## src/rtl/rank_order_spike_gen.sv

```systemverilog
// Replays a captured sorted-index frame as rank-ordered AER spike events under valid/ready.
// Optional macro SPIKE_TIMESTAMP_EN adds the aer_time port and its cycle counter.
module rank_order_spike_gen #(
  parameter int IMAGE_SIZE      = 5,
  parameter int IMAGE_SIZE_BITS = $clog2(IMAGE_SIZE),
  parameter int NUM_SPIKES      = IMAGE_SIZE,
  parameter int SPIKE_GAP       = 0,
  parameter int TIME_BITS       = 16
) (
  input  logic                     CLK,
  input  logic                     RST,
  input  logic [IMAGE_SIZE_BITS:0] sorted_indexes [0:IMAGE_SIZE-1],
  input  logic                     sort_done,
  output logic [IMAGE_SIZE_BITS:0] aer_addr,
  output logic [IMAGE_SIZE_BITS:0] aer_rank,
  output logic                     aer_valid,
  input  logic                     aer_ready,
  output logic                     busy,
  output logic                     frame_done,
  output logic                     overrun
`ifdef SPIKE_TIMESTAMP_EN
  ,
  output logic [TIME_BITS-1:0]     aer_time
`endif
);

  localparam int IW       = IMAGE_SIZE_BITS + 1;
  localparam int GAP_BITS = (SPIKE_GAP > 1) ? $clog2(SPIKE_GAP) : 1;
  localparam logic [IW-1:0]       LAST_RANK = IW'(NUM_SPIKES - 1);
  localparam logic [GAP_BITS-1:0] GAP_LOAD  = GAP_BITS'((SPIKE_GAP > 0) ? SPIKE_GAP - 1 : 0);

  localparam logic [1:0] ST_IDLE   = 2'd0;
  localparam logic [1:0] ST_EMIT   = 2'd1;
  localparam logic [1:0] ST_GAP    = 2'd2;
  localparam logic [1:0] ST_FINISH = 2'd3;

  if (NUM_SPIKES < 1 || NUM_SPIKES > IMAGE_SIZE || TIME_BITS < 1) begin : g_param_check
    $error("rank_order_spike_gen: illegal NUM_SPIKES or TIME_BITS");
  end

  logic [1:0]          state_q, state_d;
  logic [IW-1:0]       rank_q, rank_d;
  logic [GAP_BITS-1:0] gap_cnt_q, gap_cnt_d;
  logic [IW-1:0]       idx_buf_q [0:IMAGE_SIZE-1];
  logic [IW-1:0]       idx_buf_d [0:IMAGE_SIZE-1];
  logic [IW-1:0]       aer_addr_q, aer_addr_d;
  logic [IW-1:0]       aer_rank_q, aer_rank_d;
  logic                aer_valid_q, aer_valid_d;
  logic                busy_q, busy_d;
  logic                frame_done_q, frame_done_d;
  logic                overrun_q, overrun_d;
  logic [IW-1:0]       sel_rank;
  logic [IW-1:0]       sel_addr;
`ifdef SPIKE_TIMESTAMP_EN
  logic [TIME_BITS-1:0] time_q, time_d;
  logic [TIME_BITS-1:0] aer_time_q, aer_time_d;
`endif

  // In GAP the rank was already advanced on acceptance; in EMIT the next event is rank+1.
  always_comb begin
    sel_rank = (state_q == ST_GAP) ? rank_q : rank_q + IW'(1);
    sel_addr = '0;
    for (int i = 0; i < IMAGE_SIZE; i++) begin
      if (sel_rank == IW'(i)) sel_addr = idx_buf_q[i];
    end
  end

  always_comb begin
    state_d      = state_q;
    rank_d       = rank_q;
    gap_cnt_d    = gap_cnt_q;
    idx_buf_d    = idx_buf_q;
    aer_addr_d   = aer_addr_q;
    aer_rank_d   = aer_rank_q;
    aer_valid_d  = aer_valid_q;
    busy_d       = busy_q;
    frame_done_d = 1'b0;
    overrun_d    = sort_done && (state_q != ST_IDLE);
`ifdef SPIKE_TIMESTAMP_EN
    time_d     = time_q;
    aer_time_d = aer_time_q;
    if (state_q == ST_EMIT || state_q == ST_GAP) time_d = time_q + TIME_BITS'(1);
`endif
    case (state_q)
      ST_IDLE: begin
        if (sort_done) begin
          idx_buf_d   = sorted_indexes;
          rank_d      = '0;
          aer_addr_d  = sorted_indexes[0];
          aer_rank_d  = '0;
          aer_valid_d = 1'b1;
          busy_d      = 1'b1;
          state_d     = ST_EMIT;
`ifdef SPIKE_TIMESTAMP_EN
          time_d     = '0;
          aer_time_d = '0;
`endif
        end
      end
      ST_EMIT: begin
        if (aer_valid_q && aer_ready) begin
          if (rank_q == LAST_RANK) begin
            aer_valid_d  = 1'b0;
            frame_done_d = 1'b1;
            state_d      = ST_FINISH;
          end else begin
            rank_d = rank_q + IW'(1);
            if (SPIKE_GAP == 0) begin
              aer_addr_d = sel_addr;
              aer_rank_d = sel_rank;
`ifdef SPIKE_TIMESTAMP_EN
              aer_time_d = time_q + TIME_BITS'(1);
`endif
            end else begin
              aer_valid_d = 1'b0;
              gap_cnt_d   = GAP_LOAD;
              state_d     = ST_GAP;
            end
          end
        end
      end
      ST_GAP: begin
        if (gap_cnt_q == '0) begin
          aer_valid_d = 1'b1;
          aer_addr_d  = sel_addr;
          aer_rank_d  = rank_q;
          state_d     = ST_EMIT;
`ifdef SPIKE_TIMESTAMP_EN
          aer_time_d = time_q + TIME_BITS'(1);
`endif
        end else begin
          gap_cnt_d = gap_cnt_q - GAP_BITS'(1);
        end
      end
      ST_FINISH: begin
        busy_d  = 1'b0;
        state_d = ST_IDLE;
`ifdef SPIKE_TIMESTAMP_EN
        time_d     = '0;
        aer_time_d = '0;
`endif
      end
      default: state_d = ST_IDLE;
    endcase
  end

  always_ff @(posedge CLK) begin
    if (RST) begin
      state_q      <= ST_IDLE;
      rank_q       <= '0;
      gap_cnt_q    <= '0;
      idx_buf_q    <= '{default: '0};
      aer_addr_q   <= '0;
      aer_rank_q   <= '0;
      aer_valid_q  <= 1'b0;
      busy_q       <= 1'b0;
      frame_done_q <= 1'b0;
      overrun_q    <= 1'b0;
`ifdef SPIKE_TIMESTAMP_EN
      time_q     <= '0;
      aer_time_q <= '0;
`endif
    end else begin
      state_q      <= state_d;
      rank_q       <= rank_d;
      gap_cnt_q    <= gap_cnt_d;
      idx_buf_q    <= idx_buf_d;
      aer_addr_q   <= aer_addr_d;
      aer_rank_q   <= aer_rank_d;
      aer_valid_q  <= aer_valid_d;
      busy_q       <= busy_d;
      frame_done_q <= frame_done_d;
      overrun_q    <= overrun_d;
`ifdef SPIKE_TIMESTAMP_EN
      time_q     <= time_d;
      aer_time_q <= aer_time_d;
`endif
    end
  end

  assign aer_addr   = aer_addr_q;
  assign aer_rank   = aer_rank_q;
  assign aer_valid  = aer_valid_q;
  assign busy       = busy_q;
  assign frame_done = frame_done_q;
  assign overrun    = overrun_q;
`ifdef SPIKE_TIMESTAMP_EN
  assign aer_time   = aer_time_q;
`endif

endmodule

```

## config.mk

```make
export PLATFORM = asap7
export DESIGN_NAME = rank_order_spike_gen
export DESIGN_NICKNAME = d
export VERILOG_FILES = /design/src/rtl/rank_order_spike_gen.sv
export SDC_FILE = /design/constraint.sdc
export NUM_CORES = 1
export LEC_CHECK = 0
export BUFFER_PORTS_ARGS = -buffer_cell BUFx2_ASAP7_75t_R
export CAP_MARGIN = 10
export CORE_MARGIN = 1.2
export CORE_UTILIZATION = 57
export CORNER = BC
export DETAILED_ROUTE_END_ITERATION = 6
export GPL_ROUTABILITY_DRIVEN = 1
export PLACE_DENSITY = 0.83
export SLEW_MARGIN = 40
export SYNTH_ARGS = -nofsm -noshare
export SYNTH_HDL_FRONTEND = slang
export SYNTH_SLANG_ARGS = --single-unit
```

## constraint.sdc

```tcl
# times in ps, capacitances in fF
create_clock -name CLK -period 250 [get_ports CLK]
set_clock_uncertainty 5 [all_clocks]
set_input_delay 37.5 -clock CLK [delete_from_list [all_inputs] [get_ports CLK]]
set_output_delay 37.5 -clock CLK [all_outputs]
set_load 1 [all_outputs]
```

==> results.cfg, run 1 <==
[run_status]
outcome = complete, no violations

[hold_path]
hold_class = primary input to flop
hold_depth = 2
min_from = RST
min_to = rank_q[3]

[place]
pre_cts_slack_ps = 32.3
place_hpwl_um = 460
routabilityCongestion = 0.553
numPortBuffers = 35

[logic_synthesis]
yosysWarnings = 1
synth_top_area_share_pct = 34.8
synth_seq_area_share_pct = 34.8
synth_area_leaders = DFFHQNx1 35%, OA211x2 12%, INVx1 5.6%, AO21x1 5.2%, AO221x1 5.0%
synth_xor_area_share_pct = 2.52
synth_comb_area_leader = compound AO/OA/AOI/OAI gates
synthesis.nets = 277
synth_adder_area_share_pct = 0
ys_async_sr_fraction_pct = 0
synth_common_cells = 41 x INVx1, 38 x DFFHQNx1, 34 x OA211x2
ys_types = 31
yosysMostFrequentCell = INVx1
syn-instance-count = 253
synth_ff_type = DFFHQNx1
ys_seq_elements = 38
syn_area_um2 = 31.8
synth_compound_area_share_pct = 32.6
avgSynthCellArea_um2 = 0.126
synth-simple-area-share_pct = 18.3
synth_top_cell_by_area = DFFHQNx1

[clocking]
clkLatencyLatePin_ps = 39
ctsHtreeMaxLevel = 2
clk_root_buffer_cell = BUFx2
cts_buffers = 5
cts.path.max_buffers = 2
clock_sinks = 38
cts_setup_buffers = 0
path_clk_slew_ps = 26
cts_tree = done
cts_resized = 0
cts_hold_buf = 0

[timing]
fin_crit_ps = 220
worstMarginPinSlew_ps = 108
hold_viol_final = 0
finalWorstSetupSlack_ps = 30.4
tns_ps = 0
drv_slew = 0
max_clock_freq_mhz = 4550
rsz0062_at_grt = false
period_share_pct = 87.8
slew_headroom_pct = 66.2
setup_violations = 0

[critical_path]
critPathMaxStageDelay_ps = 68
cp.arrival_ps = 246
cp_max_fo = 15
ff2ff_setup_slack_ps = 30
r2r_end = aer_addr[2]
path_cells = NAND2x1, OA31x2, AO211x2, AO32x1, OA211x2
cp-end-kind = flop
cp-start-kind = flop
crit_type = flop to flop
slowest_stage = DFFHQNx1
required_ps = 277
reg2reg_depth = 5
timing.rr.start = state_q[0]
setup.worst_path.start = state_q[0]

[pwr]
ir_drop_v = 0.00333
p_per_area_mw_per_mm2 = 14300
p_leak_uw = 0.0212

[floorplan]
initial_utilization_pct = 59.0
fp.dieW_um = 9.87
die_h_um = 9.87
core_area_um2 = 53.9
num_rows = 27
io_pins = 36
die-area_um2 = 97.4

[finish]
nets = 312
antenna_cells = 0
fill_cells = 300
synthToLayoutAreaGrowth_pct = 12.7
drive_gt1_share_pct = 41.5

[global_routing]
grt_pass1_vias = 2211
overflow = 0
grt_pass1_wl_um = 996
grt_max_degree = 27
gr-usage-all-layers_pct = 7.67

[route]
drt_pass1_iterations = 3
ant_nets = 0
drt_iter0_markers = 57
wl_per_cell_um = 1.75
drc_errors = 0
vias = 2445
viasPerCell = 7.13
routed_wl_um = 601

[run]
cap_violations = 0
how the worst max path moves through the flow:
stage                        endpoint
after detailed placement  aer_addr[3]
after CTS                 aer_addr[2]
after global placement    aer_addr[3]
after floorplan           aer_addr[1]
after global routing      aer_addr[2]
final                     aer_addr[2]
per-layer routing:
| layer | routed length, um | vias up | part of all wire, % | track usage (%) |
|---|---|---|---|---|
| M6 | 0 | 0 | 0 | 0 |
| M3 | 271 | 171 | 45 | 14.6 |
| M4 | 72 | 20 | 12 | 2.84 |
| M5 | 18 | 0 | 3.0 | 2.22 |
| M7 | 0 | - | 0 | 0 |
| M2 | 238 | 1282 | 40 | 17.7 |
| M1 | - | 972 | - | - |
sequential cells by signal, summed over array words and instances (netlist names):
signal	flops
frame_done	1
busy	1
overrun	1
aer_valid	1
aer_addr	4
state_q	2
rank_q	4
idx_buf_q	20
aer_rank	4
worst max-delay path, delay by kind of cell (launching register included):
| family | cells | cell delay [ps] |
|---|---|---|
| flops | 1 | 68 |
| compound gates | 4 | 109 |
| simple gates | 1 | 26 |
report_power, final:
part | switching (uW) | leakage (uW) | internal (uW) | total [uW]
combinational | 52.7 | 0.0145 | 59.4 | 112
sequential | 9.85 | 0.00615 | 247 | 256
clock | 76.5 | 0.000576 | 68.6 | 145
total | 139 | 0.0212 | 375 | 514
cell families after synthesis:
family	count (synthesis)
XOR/XNOR	5
buffers and inverters	61
flip-flops	38
AND/OR/NAND/NOR	61
AO/OA/AOI/OAI	88
cells in the final DEF, fill, tap and decap left out, types with 5 or more instances in the layout:
cell type	Yosys	layout
XNOR2x2	5	5
NAND2x1	17	17
OR3x1	6	6
OA211x2	34	34
BUFx3	0	11
AO32x1	6	6
OA21x2	11	11
BUFx2	10	41
AND4x1	5	5
INVx1	41	41
AND2x2	6	6
DFFHQNx1	38	38
AND3x1	10	10
AO21x1	19	19
NOR2x1	7	7
AO221x1	11	11
layout make-up:
class                           count  area [um^2]  share of cell area [%]
Sequential cell                    38         11.1                    30.9
Tap cell                           54         1.57                    4.39
Timing Repair Buffer               46         3.51                    9.80
Multi-Input combinational cell    154         17.0                    47.4
Clock buffer                        8        0.787                    2.20
Inverter                           43         1.91                    5.33
stage by stage:
stage | instances | instance area [um^2] | power [uW] | hold WS [ps] | utilization, %
final | 343 | 35.8 | 514 | 3.13 | 66.5
after global routing | 343 | 35.8 | 527 | 3.58 | 66.5
after CTS | 343 | 35.8 | 514 | 3.03 | 66.5
after detailed placement | 335 | 35.1 | 377 | 45.2 | 65.0
after global placement | 335 | 35.1 | 376 | 44.4 | 65.0
after floorplan | 253 | 31.8 | 357 | 27.8 | -
Power figures use the tool's default switching activity.
==> inputs of run 2 (changes only) <==
--- a/config.mk
+++ b/config.mk
@@ -12,7 +12,7 @@
 export CORNER = BC
 export DETAILED_ROUTE_END_ITERATION = 6
 export GPL_ROUTABILITY_DRIVEN = 1
-export PLACE_DENSITY = 0.83
+export PLACE_DENSITY = 0.81
 export SLEW_MARGIN = 40
 export SYNTH_ARGS = -nofsm -noshare
 export SYNTH_HDL_FRONTEND = slang
==> run 2 against run 1 <==
Compared with the run above:
- worst hold slack lost 0.080 ps
- highest routed layer unchanged
- die area is the same
- wire length grew 2.5%
- largest cell class unchanged
- fmax grew 4.8%
- total power grew 0.24%
- via count grew 0.16%
- register-to-register slack gained 10 ps
- largest power group unchanged
- cell area grew 0.73%
- non-clock buffer count grew 3
- clock power is essentially flat
- global-route usage grew 0.17 points
- combinational power is essentially flat
==> results.cfg, run 2 (synthesized netlist as in run 1, its figures left out) <==
[finish]
mostFrequentLayoutCells = 41 x INVx1, 41 x BUFx2, 38 x DFFHQNx1, 34 x OA211x2, 19 x AO21x1
nets = 315
final_util_pct = 66.9
fill_cells = 298
top_register = idx_buf_q
stdcell_area_um2 = 36.1
antenna_cells = 0
drive_gt1_share_pct = 42.1
synthToLayoutAreaGrowth_pct = 13.5
largest_reg_flops = 20

[global_routing]
gr-usage-all-layers_pct = 7.83
grt_max_degree = 23
overflow = 0
grt_pass1_wl_um = 999
grt_pass1_vias = 2241

[hold_path]
min_from = RST
hold_class = primary input to flop
hold_depth = 2
min_to = rank_q[3]

[clocking]
cts_tree = done
clkLatencyLatePin_ps = 40
cts_resized = 0
path_clk_slew_ps = 25
cts_setup_buffers = 0
clk_root_buffer_cell = BUFx2
ctsHtreeMaxLevel = 2
cts_hold_buf = 0
clock_sinks = 38
cts.path.max_buffers = 2
cts_buffers = 5

[critical_path]
ff2ff_setup_slack_ps = 40
slowest_stage = DFFHQNx1
cp-start-kind = flop
cp_max_fo = 15
cp.depth = 5
required_ps = 278
cp-end-kind = flop
crit_type = flop to flop
r2r_end = aer_addr[2]
timing.rr.start = rank_q[1]
path_cells = AND3x4, AND4x2, AO211x2, AO221x1, OA211x2
crit_family = compound AO/OA/AOI/OAI gates
cp.arrival_ps = 237
crit_buf_inv = 0
critPathMaxStageDelay_ps = 60
reg2reg_depth = 5

[floorplan]
initial_utilization_pct = 59.0
io_pins = 36
fp.dieW_um = 9.87
die_h_um = 9.87
core_area_um2 = 53.9
num_rows = 27
die-area_um2 = 97.4

[pwr]
power.total_uw = 515
p_leak_uw = 0.0215
ir_drop_v = 0.00297
p_per_area_mw_per_mm2 = 14300

[place]
routabilityCongestion = 0.551
place_hpwl_um = 480
place_area_um2 = 35.3
numPortBuffers = 35

[route]
ant_nets = 0
drt_iter0_markers = 77
viasPerCell = 7.08
drt_pass1_iterations = 4
wl_per_cell_um = 1.78
routed_wl_um = 616
drc_errors = 0
vias = 2449

[timing]
setup_violations = 0
tns_ps = 0
rsz0062_at_grt = false
fin_crit_ps = 210
worstMarginPinSlew_ps = 61.5
max_clock_freq_mhz = 4770
hold_viol_final = 0
drv_slew = 0
period_share_pct = 83.8
slew_headroom_pct = 80.8

[run]
cap_violations = 0

[run_status]
outcome = complete, no violations
run 2: cell count changes in the layout (fill, tap and decap cells not counted):
cell,before,now
BUFx3,11,14
run 2: worst register-to-register path, delay by kind of cell, from the launching register on:
family             cells  stage delay, ps
AOI/OAI and AO/OA      3              81
DFF                    1              60
and+or+nand+nor        2              59
run 2: stage by stage:
| stage | cells | setup WS (ps) | hold WS, ps |
|---|---|---|---|
| after floorplan | 253 | 49.1 | 27.8 |
| after global placement | 338 | 42.2 | 43.3 |
| after detailed placement | 338 | 40.3 | 43.9 |
| after CTS | 346 | 41.2 | 2.89 |
| after global routing | 346 | 35.3 | 1.88 |
| final | 346 | 40.4 | 3.05 |
run 2: where the power goes:
part	total [uW]	internal (uW)	switching, uW
Combinational	115	60.5	54.6
Sequential	255	247	8.58
Clock	145	68.6	76.0
Total	515	376	139
run 2: layout make-up:
| cell class | instances | area, um^2 | share of cell area, % |
|---|---|---|---|
| clock buffers | 8 | 0.787 | 2.18 |
| inverters | 43 | 1.91 | 5.29 |
| multi-input cells | 154 | 17.0 | 47.0 |
| flip-flops and latches | 38 | 11.1 | 30.7 |
| well taps | 54 | 1.57 | 4.36 |
| repair buffers | 49 | 3.78 | 10.5 |
run 2: routing by layer:
metal	track usage, %	wire [um]	vias up
M7	0	0	-
M6	0	0	0
M5	3.55	32	0
M4	2.30	73	26
M3	14.6	275	181
M2	17.9	235	1264
M1	-	-	978
run 2: worst max-delay path by stage:
| stage | startpoint | endpoint | slack, ps |
|---|---|---|---|
| floorplan | rank_q[0] | aer_addr[1] | 49 |
| global placement | rank_q[1] | aer_addr[3] | 42 |
| detailed placement | rank_q[1] | aer_addr[1] | 40 |
| CTS | rank_q[1] | aer_addr[2] | 41 |
| global route | rank_q[1] | aer_addr[2] | 35 |
| finish | rank_q[1] | aer_addr[2] | 40 |
==> inputs of run 3 (changes only) <==
--- a/config.mk
+++ b/config.mk
@@ -8,11 +8,11 @@
 export BUFFER_PORTS_ARGS = -buffer_cell BUFx2_ASAP7_75t_R
 export CAP_MARGIN = 10
 export CORE_MARGIN = 1.2
-export CORE_UTILIZATION = 57
+export CORE_UTILIZATION = 52
 export CORNER = BC
 export DETAILED_ROUTE_END_ITERATION = 6
 export GPL_ROUTABILITY_DRIVEN = 1
-export PLACE_DENSITY = 0.81
+export PLACE_DENSITY = 0.78
 export SLEW_MARGIN = 40
 export SYNTH_ARGS = -nofsm -noshare
 export SYNTH_HDL_FRONTEND = slang
==> constraint.sdc (replaced) <==
# times in ps, capacitances in fF
create_clock -name CLK -period 180 [get_ports CLK]
set_clock_uncertainty 5 [all_clocks]
set_input_delay 27 -clock CLK [delete_from_list [all_inputs] [get_ports CLK]]
set_output_delay 27 -clock CLK [all_outputs]
set_load 1 [all_outputs]
==> run 3 against run 2 <==
Compared with the run above:
- the flow now finishes with violations (setup timing)
- critical path type unchanged
- wire length rose by 19%
- clock power rose by 12%
- global-route usage rose by 0.79 points
- register-to-register slack got worse by 49 ps
- utilization rose by 3.3 points
- fmax rose by 11%
- worst setup slack got worse by 49 ps
- final cell count rose by 15%
- critical path depth did not move
- first-iteration DRC count rose by 14%
- sequential share of layout area fell by 3.8 points
- die area rose by 7.2%
==> results.cfg, run 3 (synthesized netlist as in run 1, its figures left out) <==
[pwr]
power_frac_clock_pct = 22.7
seq_power_share_pct = 49.6
p_switching_uw = 206
p_comb_share_pct = 27.7
power.total_uw = 713
swShare_pct = 28.9
ir_drop_v = 0.00496
p_leak_uw = 0.0269
p_int_uw = 507
p_per_area_mw_per_mm2 = 17300

[critical_path]
cp-end-kind = flop
ff2ff_setup_slack_ps = -8
crit_type = flop to flop
reg2reg_depth = 5
cp.arrival_ps = 215
timing.rr.start = rank_q[1]
cp-start-kind = flop
cp_max_fo = 6
r2r_end = aer_addr[1]
required_ps = 207

[hold_path]
hold_class = primary input to flop
min_from = sorted_indexes[17]
min_to = idx_buf_q[17]
hold_depth = 2

[floorplan]
initial_utilization_pct = 54.1
io_pins = 36
core_area_um2 = 58.8
fp.dieW_um = 10.2
num_rows = 28
die_h_um = 10.2
die-area_um2 = 104

[route]
ant_nets = 0
drc_errors = 0
vias = 2768
routed_wl_um = 733
drt_iter0_markers = 88
m2Wirelength_um = 255
dr_wl_m4_um = 100
wl_per_cell_um = 1.85
viasPerCell = 6.97
drt_pass1_iterations = 4
dr_wl_m3_um = 353

[timing]
rsz0062_at_grt = true
max_clock_freq_mhz = 5310
slew_headroom_pct = 84.8
hold_viol_final = 0
worstMarginPinSlew_ps = 48.5
holdWs_ps = 1.65
finalWorstSetupSlack_ps = -8.49
tns_ps = -55.7
fin_crit_ps = 188
drv_slew = 0
setup_violations = 10
period_share_pct = 105

[finish]
stdcell_area_um2 = 41.3
antenna_cells = 0
nets = 364
synthToLayoutAreaGrowth_pct = 29.8
mostFrequentLayoutCells = 59 x BUFx2, 40 x INVx1, 36 x BUFx3, 35 x DFFHQNx1, 34 x OA211x2
largest_reg_flops = 20
final_util_pct = 70.2
final_common_cell = BUFx2
drive_gt1_share_pct = 53.4
top_register = idx_buf_q

[global_routing]
gr-usage-all-layers_pct = 8.63
overflow = 0
grt_pass1_vias = 2500
grt_pass1_wl_um = 1130
grt_max_degree = 21

[run_status]
violations = setup timing
outcome = complete, but fails checks

[place]
numPortBuffers = 35
place_hpwl_um = 524
place_area_um2 = 38.2
routabilityCongestion = 0.584

[clocking]
cts_tree = done
cts_buffers = 5
ctsHtreeMaxLevel = 2
cts.path.max_buffers = 2
path_clk_slew_ps = 26
clkLatencyLatePin_ps = 39
clock_sinks = 38
clk_root_buffer_cell = BUFx2

[run]
cap_violations = 0
run 3: critical path, stage by stage, from the launching register on:
cell and delay [ps]:
DFFHQNx2 53, AND3x4 23, AND4x2 30, AO211x2 26, AO221x1 24, OA211x2 19
run 3: layout make-up:
class	count	area (um^2)
Clock buffer	7	0.510
Clock inverter	1	0.0729
Fill cell	304	17.5
Inverter	43	1.92
Multi-Input combinational cell	155	17.8
Sequential cell	38	11.1
Tap cell	56	1.63
Timing Repair Buffer	97	8.22
run 3: timing repair:
action                                  in CTS  in global routing
resized for setup                            8                  8
endpoints found under the setup margin      30                 33
cloned                                       1                  0
setup buffers                                1                  2
hold buffers                                 3                 14
endpoints found under the hold margin        5                 14
pin swaps                                    3                  6
run 3: routing by layer:
layer / vias to the layer above / GRT usage, % / part of all wire [%]
M4: 20 / 2.79 / 14
M1: 1078 / - / -
M6: 0 / 0 / 0
M7: - / 0 / 0
M5: 0 / 2.44 / 3.3
M2: 1447 / 19.3 / 35
M3: 223 / 17.2 / 48
run 3: worst max path at each step:
stage	from	end	slack, ps	depth (start not counted)
2_1_floorplan	rank_q[3]	aer_addr[1]	-17	7
3_3_place_gp	state_q[0]	aer_addr[0]	-11	5
3_5_place_dp	state_q[0]	aer_addr[1]	-12	6
4_1_cts	rank_q[1]	aer_addr[1]	-6	5
5_1_grt	rank_q[0]	aer_addr[2]	-13	6
6_report	rank_q[1]	aer_addr[1]	-8	5
run 3: per-stage QoR:
stage,instances,worst slack (ps)
2_1_floorplan,253,-17.0
3_3_place_gp,368,-10.8
3_5_place_dp,368,-12.5
4_1_cts,381,-5.82
5_1_grt,397,-12.7
6_report,397,-8.49
run 3: power by group through the flow:
stage | registers [uW] | clock network (uW) | logic, uW
CTS | 354 | 162 | 185
global route | 355 | 170 | 206
finish | 354 | 162 | 198
floorplan | 364 | 0 | 133
global placement | 365 | 0 | 178
detailed placement | 366 | 0 | 179
